File: config.mk
export PLATFORM = asap7
export DESIGN_NAME = crypto_bus_arbiter
export DESIGN_NICKNAME = d
export VERILOG_FILES = /design/src/rtl/crypto_bus_pkg.sv /design/src/rtl/crypto_bus_arbiter_rr_pick4.sv /design/src/rtl/crypto_bus_arbiter.sv
export SDC_FILE = /design/constraint.sdc
export NUM_CORES = 1
export LEC_CHECK = 0
export ABC_CLOCK_PERIOD_IN_PS = 250
export BUFFER_PORTS_ARGS = -buffer_cell BUFx2_ASAP7_75t_R
export CAP_MARGIN = 20
export CORE_AREA = 1 1 11.1 11.3
export CORNER = BC
export CTS_CLUSTER_DIAMETER = 8
export DETAILED_ROUTE_END_ITERATION = 6
export DIE_AREA = 0 0 12.1 12.3
export PLACE_DENSITY_LB_ADDON = 0.15
export SLEW_MARGIN = 10
export SYNTH_ARGS = -nofsm -noshare
export SYNTH_HDL_FRONTEND = slang
export SYNTH_SLANG_ARGS = --single-unit
File: constraint.sdc
# times in ps, capacitances in fF
create_clock -name clk -period 250 [get_ports clk]
set_input_delay 50 -clock clk [delete_from_list [all_inputs] [get_ports clk]]
set_output_delay 50 -clock clk [all_outputs]
set_load 2 [all_outputs]
File: src/rtl/crypto_bus_pkg.sv
// Shared definitions for the crypto interconnect data-bus arbiter:
// source IDs, source count and the arbiter state encoding.
package crypto_bus_pkg;

  localparam int N_SRC    = 4;
  localparam int SRC_ID_W = 2;

  localparam logic [SRC_ID_W-1:0] SRC_MEM  = 2'd0;
  localparam logic [SRC_ID_W-1:0] SRC_SHA  = 2'd1;
  localparam logic [SRC_ID_W-1:0] SRC_AES  = 2'd2;
  localparam logic [SRC_ID_W-1:0] SRC_CTRL = 2'd3;

  typedef enum logic [1:0] {
    ARB_IDLE    = 2'd0,
    ARB_OWN     = 2'd1,
    ARB_RELEASE = 2'd2
  } arb_state_t;

endpackage

File: src/rtl/crypto_bus_arbiter_rr_pick4.sv
// Round-robin picker: first set request bit at or above ptr, wrapping 3 -> 0.
module rr_pick4
  import crypto_bus_pkg::*;
(
  input  logic [N_SRC-1:0]    req,
  input  logic [SRC_ID_W-1:0] ptr,
  output logic                valid,
  output logic [SRC_ID_W-1:0] id
);

  // Scan from the farthest offset down so the nearest set bit overwrites last.
  always_comb begin
    valid = 1'b0;
    id    = ptr;
    for (int i = N_SRC - 1; i >= 0; i--) begin
      if (req[ptr + SRC_ID_W'(i)]) begin
        valid = 1'b1;
        id    = ptr + SRC_ID_W'(i);
      end
    end
  end

endmodule

File: src/rtl/crypto_bus_arbiter.sv
// Round-robin bus-ownership arbiter for the four crypto interconnect sources;
// grants one owner, counts its beats and releases on last/cap/drop/timeout.
module crypto_bus_arbiter
  import crypto_bus_pkg::*;
#(
  parameter int MAX_BEATS    = 16,
  parameter int IDLE_TIMEOUT = 32
) (
  input  logic                clk,
  input  logic                rst,
  input  logic [N_SRC-1:0]    req_i,
  input  logic [N_SRC-1:0]    valid_i,
  input  logic [N_SRC-1:0]    last_i,
  output logic [N_SRC-1:0]    grant_o,
  output logic [SRC_ID_W-1:0] owner_id_o,
  output logic                bus_busy_o,
  output logic                beat_o,
  output logic [7:0]          beat_cnt_o,
  output logic                done_o,
  output logic                abort_o
);

  arb_state_t          state, state_n;
  logic [N_SRC-1:0]    grant_n;
  logic [SRC_ID_W-1:0] owner_n, rr_ptr, rr_ptr_n, pick_id;
  logic [7:0]          beat_cnt, beat_cnt_n, idle_cnt, idle_cnt_n;
  logic                done_n, abort_n, pick_valid;
  logic                beat, rel_last, rel_cap, rel_drop, rel_tmo;

  function automatic logic [7:0] sat_inc8(input logic [7:0] v);
    return (v == 8'hFF) ? v : v + 8'd1;
  endfunction

  rr_pick4 u_pick (
    .req   (req_i),
    .ptr   (rr_ptr),
    .valid (pick_valid),
    .id    (pick_id)
  );

  assign beat       = (state == ARB_OWN) && valid_i[owner_id_o];
  assign beat_o     = beat;
  assign bus_busy_o = (state == ARB_OWN);
  assign beat_cnt_o = beat_cnt;

  // Release causes in priority order; normal ends outrank the abort causes.
  assign rel_last = beat && last_i[owner_id_o];
  assign rel_cap  = beat && (({1'b0, beat_cnt} + 9'd1) == 9'(MAX_BEATS));
  assign rel_drop = !req_i[owner_id_o];
  assign rel_tmo  = !beat && (({1'b0, idle_cnt} + 9'd1) == 9'(IDLE_TIMEOUT));

  always_comb begin
    state_n    = state;
    grant_n    = grant_o;
    owner_n    = owner_id_o;
    rr_ptr_n   = rr_ptr;
    beat_cnt_n = beat_cnt;
    idle_cnt_n = idle_cnt;
    done_n     = 1'b0;
    abort_n    = 1'b0;
    case (state)
      ARB_IDLE: begin
        if (pick_valid) begin
          grant_n    = 4'b0001 << pick_id;
          owner_n    = pick_id;
          beat_cnt_n = 8'd0;
          idle_cnt_n = 8'd0;
          state_n    = ARB_OWN;
        end
      end
      ARB_OWN: begin
        if (beat) begin
          beat_cnt_n = sat_inc8(beat_cnt);
          idle_cnt_n = 8'd0;
        end else begin
          idle_cnt_n = sat_inc8(idle_cnt);
        end
        if (rel_last || rel_cap || rel_drop || rel_tmo) begin
          state_n  = ARB_RELEASE;
          grant_n  = '0;
          rr_ptr_n = owner_id_o + 2'd1;
          done_n   = rel_last || rel_cap;
          abort_n  = !(rel_last || rel_cap);
        end
      end
      ARB_RELEASE: state_n = ARB_IDLE;
      default:     state_n = ARB_IDLE;
    endcase
  end

  always_ff @(posedge clk) begin
    if (rst) begin
      state      <= ARB_IDLE;
      grant_o    <= '0;
      owner_id_o <= '0;
      rr_ptr     <= '0;
      beat_cnt   <= '0;
      idle_cnt   <= '0;
      done_o     <= 1'b0;
      abort_o    <= 1'b0;
    end else begin
      state      <= state_n;
      grant_o    <= grant_n;
      owner_id_o <= owner_n;
      rr_ptr     <= rr_ptr_n;
      beat_cnt   <= beat_cnt_n;
      idle_cnt   <= idle_cnt_n;
      done_o     <= done_n;
      abort_o    <= abort_n;
    end
  end

endmodule

# ---- Word-level counts from Yosys, hierarchy flattened
# Cells that the tools add are included.
dict set report classes {
  eq_ne 10
  magnitude_cmp 5
  n_reduce_logical 19
  shifts 1
  add_sub_neg 8
  multipliers 0
  bitwise 2
  muxes 35
  n_div 0
}
# operator count
set ops {}
lappend ops {{$mux W8} 5}
lappend ops {{$pmux W8 S2} 2}
lappend ops {{$add A8 B1 Y9 const B} 2}
lappend ops {{$add A8 B1 Y8 const B} 2}
lappend ops {{$eq A8 B8 Y1 const B} 2}
lappend ops {{$lt A2 B3 Y1 const B} 5}
lappend ops {{$bmux W1 S2} 7}
lappend ops {{$mux W2} 6}
lappend ops {{$mux W1} 11}
lappend ops {{$eq A9 B5 Y1 const B} 1}
lappend ops {{$eq A9 B6 Y1 const B} 1}
lappend ops {{$mux W4} 2}
lappend ops {{$pmux W4 S2} 1}
lappend ops {{$reduce_and A2 Y1} 3}
lappend ops {{$reduce_and A3 Y1} 2}
lappend ops {{$add A2 B1 Y2 const B} 2}
lappend ops {{$add A2 B2 Y2 const B} 2}
lappend ops {{$logic_and A1 B1 Y1} 4}
lappend ops {{$ne A2 B1 Y1 const B} 2}
lappend ops {{$ne A2 B2 Y1 const B} 2}
lappend ops {{$pmux W2 S2} 1}
lappend ops {{$reduce_and A4 Y1} 1}
lappend ops {{$shl A1 B2 Y4 const A} 1}
lappend ops {{$logic_not A1 Y1} 3}
lappend ops {{7 further kinds} 10}
dict set report totals {
  mem_bits_ro 0
  latchBits 0
  in_bits 14
  regBits 28
  memories 0
  wordCells 88
  ram_bits 0
}

# ---- Depth between registers and ports, before layout
# Gate-level depths: netlist of run 1.
dict set report logic_depth {
  word_depth 10
  ltp_mapped 8
  ltp_nobuf 6
}

# ---- Modules after synthesis
# From an unflattened synthesis of run 1, not the netlist that was laid out.
dict set report unflattened {
  hier_cells 216
  area_unflattened_um2 26.186
}
# module area_per_inst_um2 cells_per_inst instances
set by_module_without_submodules {}
lappend by_module_without_submodules {crypto_bus_arbiter 24.349 198 1}
lappend by_module_without_submodules {rr_pick4 1.837 18 1}

# ---- Worst setup path before layout of run 1
# OpenSTA, ideal clock, no wires.
dict set report synth_path {
  kind {reg2reg}
  startpoint {register beat_cnt[2], in the netlist beat_cnt_o[2]}
  endpoint {register beat_cnt[6], in the netlist beat_cnt_o[6]}
  path_stages_with_launch 7
  period_less_slack_ps 218.8
  n_path_buf 0
  arrival_ps 203.6
  setup_slack_ps 31.2
  setup_time_ps 15.2
  cell_sequence {DFFHQNx1 OR4x2 OR4x1 OR2x2 AOI21x1 OR5x1 AND3x2}
}
dict set report synth_via {
  elab_chain_cells 4
}
# item line_no
set synth_lines {}
lappend synth_lines {{start, declared} crypto_bus_arbiter.sv:26} ;# logic [7:0] beat_cnt, beat_cnt_n, idle_cnt, idle_cnt_n;
lappend synth_lines {{start signal, assigned} crypto_bus_arbiter.sv:106} ;# beat_cnt <= beat_cnt_n;
lappend synth_lines {{$add A8 B1 Y8} crypto_bus_arbiter.sv:31} ;# return (v == 8'hFF) ? v : v + 8'd1;
lappend synth_lines {{$mux W8} crypto_bus_arbiter.sv:31}
lappend synth_lines {{$mux W8} crypto_bus_arbiter.sv:72} ;# if (beat) begin
lappend synth_lines {{$pmux W8 S2} crypto_bus_arbiter.sv:61} ;# case (state)
# Several ways; a longest one is shown, not always the timed one. The select of a mux whose other input is x is not followed.
# A chain may end at the register's enable or synchronous reset.

# ---- Final worst setup path of run 1
dict set report layout_path {
  startpoint {register owner_id_o[1]}
  endpoint {output beat_o}
}
dict set report layout_via {
  elab_chain_cells 3
}
# item line_no
set layout_lines {}
lappend layout_lines {{start, declared} crypto_bus_arbiter.sv:15} ;# output logic [SRC_ID_W-1:0] owner_id_o,
lappend layout_lines {{start signal, assigned} crypto_bus_arbiter.sv:104} ;# owner_id_o <= owner_n;
lappend layout_lines {{$bmux W1 S2} crypto_bus_arbiter.sv:41} ;# assign beat = (state == ARB_OWN) && valid_i[owner_id_o];
lappend layout_lines {{$mux W1 (not written as such)} crypto_bus_arbiter.sv:41}
lappend layout_lines {{$logic_and A1 B1 Y1} crypto_bus_arbiter.sv:41}
lappend layout_lines {{end, declared} crypto_bus_arbiter.sv:17} ;# output logic beat_o,
# Every way passes these cells. The select of a mux whose other input is x is not followed.

==> results of run 1 <==
-- cell usage in the layout, fill, tap and decap left out, types with 9 or more instances in the layout --
master    instances
INVx1            38
BUFx2            34
DFFHQNx1         27
AO21x1           17
NOR2x1           12
BUFx3            12
OA211x2          11
NAND2x1           9
AND3x1            9
OA21x2            9
-- metrics by stage --
stage	util (%)	total power (uW)
global placement	28.77	400.0
CTS	29.18	473.7
finish	29.53	475.5
detailed placement	28.77	399.4
floorplan	-	363.4
global route	29.53	494.0
-- worst min path at each step --
stage | endpoint
final | beat_cnt_o[7]
after global routing | beat_cnt_o[7]
after CTS | beat_cnt_o[7]
after detailed placement | beat_cnt_o[7]
after global placement | beat_cnt_o[7]
after floorplan | beat_cnt_o[7]
-- logic make-up after synthesis --
| group | count (synthesis) | synth area share [%] |
|---|---|---|
| AOI/OAI and AO/OA | 63 | 30.16 |
| buffers and inverters | 46 | 9.756 |
| DFF | 28 | 33.31 |
| and+or+nand+nor | 69 | 26.12 |
| xor gates and xnor gates | 1 | 0.6544 |
-- area by class of cell --
type                       instances  share of cell area, %
inverter                          39                  5.807
clock buffer                       3                 0.7382
tap                               74                  7.283
timing repair buffer              43                  11.17
multi-input combinational        133                  47.15
clock inverter                     1                 0.2461
sequential                        28                  27.61
-- state kept, by name, indices dropped and copies added, names as in the netlist --
signal,count
idle_cnt,8
beat_cnt_o,8
rr_ptr,2
state,2
done_o,1
grant_o,4
owner_id_o,2
abort_o,1
-- what timing repair did --
action,in CTS,in global routing
pin swaps,0,1
setup endpoints to repair,1,1
hold buffers,0,0
gates resized for setup,2,0
setup buffers,1,4
hold endpoints to repair,0,0
-- metal layers --
metal	vias up	wire length, um	track usage, %
M1	806	-	-
M2	1024	224	10.12
M3	57	250	8.640
M4	20	28	1.569
M5	0	18	1.174
M6	0	0	0
M7	-	0	0
-- worst reg2reg max path, stage delays in order, from the launching register on --
cell and delay [ps]:
DFFHQNx1 52, OR4x2 42, OR4x1 35, OR2x2 23, AOI21x1 15, BUFx3 21
AO21x1 15, AND2x2 14
-- power breakdown --
part	internal, uW	switching, uW	total [uW]
combinational	95.0	104	199
clock	19.1	55.1	74.2
sequential	190	12.1	202
==> reports/metrics.cfg, run 1 <==
[status]
status = completed

[critical_path]
crit_chain = INVx1 -> AO21x2 -> AO22x2 -> BUFx3 -> BUFx2
r2r-start = beat_cnt_o[2]
critical_path_class = flip-flop to output port
cp-end-kind = output port
crit_end = beat_o
max_stage_delay_ps = 50
start_kind = flip-flop
critical_path_buf_inv_count = 3
crit_path_start = owner_id_o[1]
cp.required_ps = 200
cpMaxStageDelayCell = DFFHQNx1
reg2reg_slack_ps = 27
arrival_ps = 191
critPathMaxFanout = 6
worst-r2r-cell-count = 7
cp.depth = 5
crit_family = compound AO/OA/AOI/OAI gates
r2r-end = beat_cnt_o[0]

[power]
leakage_uw = 0.01758
powerDensity_nw_per_um2 = 16050
peakVddDrop_mv = 4.454

[placement]
dp_hpwl_um = 418
place_area_sq_um = 28.87
dp_cells = 312
dpl_worst_slack_ps = 24.01
numPortBuffers = 31
finalWeightedCongestion = 0.5226

[synthesis]
netlist_instances = 207
synth_flop_cell = DFFHQNx1
synthDominantCellAreaShare_pct = 33.31
yosysSeqAreaShare_pct = 33.31
postSynth.asyncResetShare_pct = 0
synth_common_cells = INVx1 (38), DFFHQNx1 (28), AO21x1 (17), NOR2x1 (12), OA211x2 (11)
yosysUniqueCellTypes = 34
yosys_warnings = 1
synth.area.top_cells = DFFHQNx1 (33%), INVx1 (6.8%), AO21x1 (6.1%), OA211x2 (5.2%), NOR2x1 (4.3%)
yosysMostFrequentCell = INVx1
syn_area_per_cell_sq_um = 0.1184
synth_fp_nets = 221
synth_area_sq_um = 24.51
synth-seq-cells = 28
synth_top_area_cell = DFFHQNx1

[timing]
slew_viol_final = 0
max_freq_mhz = 4154
timing.final.crit_period_ps = 240.7
layout_setup_ws_ps = 9.260
rsz0062_at_grt = no
max_slew_margin_pct = 78.27
fin_tns_setup_ps = 0
setup_viol = 0
worst_pin_slew_ps = 69.53
finalHoldViolCount = 0
whs_ps = 26.91
finalCritPeriodShare_pct = 96.30
skew_ps = 4.410

[route]
ant_nets = 0
first_pass_iters = 3
drc_errors = 0
wl_um = 522
drt_iter0_drc = 46
viasPerCell = 5.941
avgRoutedWirePerCell_um = 1.626
vias = 1907

[finish]
seq_area_sq_um = 8.179
diodes = 0
syn2layout_area_growth_pct = 20.88
fin_area_sq_um = 29.63
num-nets-final = 262
multi_input_area_sq_um = 13.97
drive_gt1_share_pct = 38.06
final_cells = 321
fillers = 510

[die]
core.rowCount = 37
initial_core_util_pct = 24.43
pin_count = 32
die_area_sq_um = 148.8
core-area_sq_um = 100.3
die_h_um = 12.30
die_w_um = 12.10

[cts]
clockRootBuffer = BUFx2
cts_inserted_buffers = 3
htreeDepth = 1
clkSinkCount = 28
cts_buffer_depth = 2
clock_latency_ps = 40
cts_tree = done
path_clk_slew_ps = 37

[worst_hold_path]
hold_start = rst
min_path_type = input port to flip-flop
hold_depth = 2

[global_route]
grtUsageTotal_pct = 4.417
grt_start_max_net_pins = 17
grt_first_pass_wirelength_um = 865
grt_overflow = 0
grt_pass1_vias = 1863

[job]
maxCapViolCount = 0

Power figures use the tool's default switching activity.
==> run 2, diff against run 1 <==
--- a/config.mk
+++ b/config.mk
@@ -5,14 +5,16 @@
 export SDC_FILE = /design/constraint.sdc
 export NUM_CORES = 1
 export LEC_CHECK = 0
-export ABC_CLOCK_PERIOD_IN_PS = 250
-export BUFFER_PORTS_ARGS = -buffer_cell BUFx2_ASAP7_75t_R
+export ABC_CLOCK_PERIOD_IN_PS = 270
 export CAP_MARGIN = 20
+export CELL_PAD_IN_SITES_DETAIL_PLACEMENT = 0
+export CELL_PAD_IN_SITES_GLOBAL_PLACEMENT = 1
 export CORE_AREA = 1 1 11.1 11.3
 export CORNER = BC
 export CTS_CLUSTER_DIAMETER = 8
 export DETAILED_ROUTE_END_ITERATION = 6
 export DIE_AREA = 0 0 12.1 12.3
+export DONT_BUFFER_PORTS = 1
 export PLACE_DENSITY_LB_ADDON = 0.15
 export SLEW_MARGIN = 10
 export SYNTH_ARGS = -nofsm -noshare
==> constraint.sdc (replaced) <==
# times in ps, capacitances in fF
create_clock -name clk -period 270 [get_ports clk]
set_input_delay 54 -clock clk [delete_from_list [all_inputs] [get_ports clk]]
set_output_delay 54 -clock clk [all_outputs]
set_load 2 [all_outputs]
==> reports/metrics.cfg, run 2 (synthesis gave the netlist of run 1 again) <==
[status]
status = completed

[finish]
final_common_cell = INVx1
drive_gt1_share_pct = 25.48
layout.cells.most_common_list = INVx1 (38), DFFHQNx1 (28), AO21x1 (17), NOR2x1 (12), OA211x2 (11)
num-nets-final = 223
diodes = 0
syn2layout_area_growth_pct = 8.685
utilization_pct = 26.55
fillers = 477

[cts]
postCtsSetupRepairBufs = 0
htreeDepth = 1
holdBufCountCts = 0
cts_tree = done
path_clk_slew_ps = 38
cts_inserted_buffers = 3
cts_buffer_depth = 2
clkSinkCount = 28
ctsResizeCount = 0
clockRootBuffer = BUFx2
clock_latency_ps = 40

[power]
leakage_uw = 0.01508
powerDensity_nw_per_um2 = 15440
power_uw = 411.3
peakVddDrop_mv = 2.926

[critical_path]
crit_path_start = owner_id_o[0]
reg2reg_slack_ps = 39
start_kind = flip-flop
crit_chain = INVx2 -> AND3x1 -> AO22x1
critPathMaxFanout = 6
critical_path_buf_inv_count = 1
cp-end-kind = output port
max_stage_delay_ps = 56
cp.required_ps = 216
arrival_ps = 181
crit_family = flip-flops
worst-r2r-cell-count = 6
critical_path_class = flip-flop to output port
cp.depth = 3
r2r-start = beat_cnt_o[2]
cpMaxStageDelayCell = DFFHQNx1
r2r-end = beat_cnt_o[6]

[timing]
max_slew_margin_pct = 78.79
timing.final.crit_period_ps = 234.9
skew_ps = 4.212
finalCritPeriodShare_pct = 86.98
layout_setup_ws_ps = 35.14
setup_viol = 0
slew_viol_final = 0
fin_tns_setup_ps = 0
rsz0062_at_grt = no
finalHoldViolCount = 0
worst_pin_slew_ps = 67.86
max_freq_mhz = 4258

[placement]
numPortBuffers = 0
finalWeightedCongestion = 0.5326
dpl_worst_slack_ps = 38.56
dp_hpwl_um = 411.6

[route]
wl_m2_um = 216
dr_wl_m3_um = 244
vias = 1775
drt_iter0_drc = 34
wl_um = 518
wl_m4_um = 36
viasPerCell = 6.294
drc_errors = 0
first_pass_iters = 2
avgRoutedWirePerCell_um = 1.837
ant_nets = 0

[global_route]
grtUsageTotal_pct = 4.307
grt_first_pass_wirelength_um = 825
grt_overflow = 0
grt_start_max_net_pins = 17
grt_pass1_vias = 1712

[die]
core-area_sq_um = 100.3
pin_count = 32
die_w_um = 12.10
die_h_um = 12.30
die_area_sq_um = 148.8
core.rowCount = 37
initial_core_util_pct = 24.43

[worst_hold_path]
min_path_type = input port to flip-flop
hold_depth = 1
hold_end = beat_cnt_o[7]
hold_start = rst

[job]
maxCapViolCount = 0

-- run 2: metal layers --
| metal | global-route usage, % | share of wire (%) | vias up |
|---|---|---|---|
| M1 | - | - | 728 |
| M2 | 9.132 | 42 | 951 |
| M3 | 8.557 | 47 | 72 |
| M4 | 1.808 | 6.9 | 24 |
| M5 | 1.509 | 4.2 | 0 |
| M6 | 0 | 0 | 0 |
| M7 | 0 | 0 | - |
-- run 2: metrics by stage --
stage,hold WS (ps),cells,instance area (sq um)
floorplan,47.00,207,24.51
global placement,49.56,278,26.35
detailed placement,49.39,278,26.35
CTS,4.206,282,26.64
global route,2.906,282,26.64
finish,6.300,282,26.64
-- run 2: worst max-delay path by stage --
| stage | end | slack, ps |
|---|---|---|
| finish | beat_o | 35 |
| global route | beat_o | 24 |
| CTS | beat_o | 31 |
| detailed placement | rr_ptr[1] | 39 |
| global placement | rr_ptr[1] | 40 |
| floorplan | beat_cnt_o[6] | 51 |
-- run 2: power by group --
group | switching [uW] | total, uW | internal, uW | leakage (uW)
combinational | 86.6 | 154 | 67.3 | 0.0103
sequential | 12.3 | 188 | 176 | 0.00459
clock | 51.8 | 69.5 | 17.7 | 0.000179
-- run 2: final cells by class --
| cell class | count | area (sq um) | area share, % |
|---|---|---|---|
| tap | 74 | 2.158 | 8.101 |
| sequential | 28 | 8.165 | 30.65 |
| inverter | 39 | 1.720 | 6.459 |
| clock inverter | 1 | 0.07290 | 0.2737 |
| clock buffer | 3 | 0.2187 | 0.8210 |
| timing repair buffer | 4 | 0.3499 | 1.314 |
| multi-input combinational | 133 | 13.95 | 52.38 |
-- run 2: worst register-to-register path, stage delays in order, from the launching register on --
cell      delay (ps)
DFFHQNx1          52
OR4x2             42
OR4x1             35
OR2x2             23
AOI21x1           26
OR5x1             28
AND3x2            20
==> run 3, diff against run 2 <==
--- a/config.mk
+++ b/config.mk
@@ -16,6 +16,7 @@
 export DIE_AREA = 0 0 12.1 12.3
 export DONT_BUFFER_PORTS = 1
 export PLACE_DENSITY_LB_ADDON = 0.15
+export SKIP_CTS_REPAIR_TIMING = 1
 export SLEW_MARGIN = 10
 export SYNTH_ARGS = -nofsm -noshare
 export SYNTH_HDL_FRONTEND = slang
==> constraint.sdc (replaced) <==
# times in ps, capacitances in fF
create_clock -name clk -period 270 [get_ports clk]
set_input_delay 27 -clock clk [delete_from_list [all_inputs] [get_ports clk]]
set_output_delay 27 -clock clk [all_outputs]
set_load 2 [all_outputs]
==> reports/metrics.cfg, run 3 (synthesis gave the netlist of run 1 again) <==
[worst_hold_path]
hold_depth = 2
hold_start = rst
hold_end = beat_cnt_o[7]
min_path_type = input port to flip-flop

[timing]
timing.final.crit_period_ps = 230.2
skew_ps = 4.416
rsz0062_at_grt = no
worst_pin_slew_ps = 68.62
finalCritPeriodShare_pct = 85.25
fin_tns_setup_ps = 0
whs_ps = 1.594
slew_viol_final = 0
max_freq_mhz = 4344
setup_viol = 0
finalHoldViolCount = 0
max_slew_margin_pct = 78.56

[global_route]
grt_start_max_net_pins = 17
grtUsageTotal_pct = 4.307
grt_first_pass_wirelength_um = 825
grt_overflow = 0
grt_pass1_vias = 1712

[die]
pin_count = 32
die_h_um = 12.30
die_area_sq_um = 148.8
initial_core_util_pct = 24.43
core-area_sq_um = 100.3
core.rowCount = 37
die_w_um = 12.10

[finish]
drive_gt1_share_pct = 26.19
num-nets-final = 225
syn2layout_area_growth_pct = 9.280
fin_area_sq_um = 26.78
utilization_pct = 26.69
layout.cells.most_common_list = INVx1 (38), DFFHQNx1 (28), AO21x1 (17), NOR2x1 (12), OA211x2 (11)
diodes = 0
final_common_cell = INVx1
fillers = 479

[route]
vias = 1783
drt_iter0_drc = 50
wl_um = 527
dr_wl_m3_um = 249
first_pass_iters = 2
wl_m4_um = 36
wl_m2_um = 219
drc_errors = 0
ant_nets = 0
viasPerCell = 6.278
avgRoutedWirePerCell_um = 1.856

[cts]
cts_tree = done
cts_inserted_buffers = 3
clockRootBuffer = BUFx2
path_clk_slew_ps = 38
cts_buffer_depth = 2
htreeDepth = 1
clkSinkCount = 28
clock_latency_ps = 40

[critical_path]
start_kind = flip-flop
r2r-end = beat_cnt_o[6]
reg2reg_slack_ps = 40
cp.required_ps = 305
r2r-start = beat_cnt_o[2]
critical_path_class = flip-flop to flip-flop
critPathMaxFanout = 9
crit_path_start = beat_cnt_o[2]
worst-r2r-cell-count = 6
arrival_ps = 265
cp-end-kind = flip-flop

[placement]
dp_hpwl_um = 411.6
numPortBuffers = 0
finalWeightedCongestion = 0.5326
place_area_sq_um = 26.35

[power]
powerDensity_nw_per_um2 = 15440
leakage_uw = 0.01517
peakVddDrop_mv = 2.930

[job]
maxCapViolCount = 0

[status]
status = completed

run 3: cell count changes in the layout (fill, tap and decap cells not counted):
cell   delta
BUFx2     +2
run 3: worst max-delay path, stage by stage (launching register included):
cell and delay, ps:
DFFHQNx1 52, OR4x2 41, OR4x1 34, OR2x2 23, AOI21x1 26, OR5x1 26, AND3x2 20
run 3: report_power, final:
| group | total [uW] | switching (uW) | internal, uW |
|---|---|---|---|
| Combinational | 156 | 88.0 | 67.8 |
| Sequential | 188 | 12.2 | 176 |
| Clock | 69.7 | 52.0 | 17.7 |
| Total | 413 | 152 | 261 |
run 3: cell type report:
cell class | count | area, sq um | share of cell area (%)
sequential | 28 | 8.165 | 30.48
timing repair buffer | 6 | 0.4957 | 1.851
clock buffer | 3 | 0.2187 | 0.8165
multi-input combinational | 133 | 13.95 | 52.10
tap | 74 | 2.158 | 8.057
inverter | 39 | 1.720 | 6.424
clock inverter | 1 | 0.07290 | 0.2722
run 3: worst max path at each step:
stage	slack [ps]	cells past startpoint	end
after floorplan	51	6	beat_cnt_o[6]
after global placement	40	6	rr_ptr[1]
after detailed placement	39	6	rr_ptr[1]
after CTS	40	6	rr_ptr[1]
after global routing	30	6	rr_ptr[0]
final	40	6	beat_cnt_o[6]
run 3: routing by layer:
layer  part of all wire, %  vias to the layer above  global-route usage [%]
M7                       0                        -                       0
M6                       0                        0                       0
M5                     4.2                        0                   1.509
M4                     6.8                       24                   1.808
M3                      47                       73                   8.557
M2                      42                      954                   9.132
M1                       -                      732                       -
run 3: stage by stage:
step	total power [uW]	cells	setup WS, ps
after floorplan	336.5	207	51.17
final	413.4	284	39.82
after CTS	416.5	282	39.98
after global placement	351.8	278	39.53
after global routing	430.8	284	29.86
after detailed placement	350.3	278	38.56
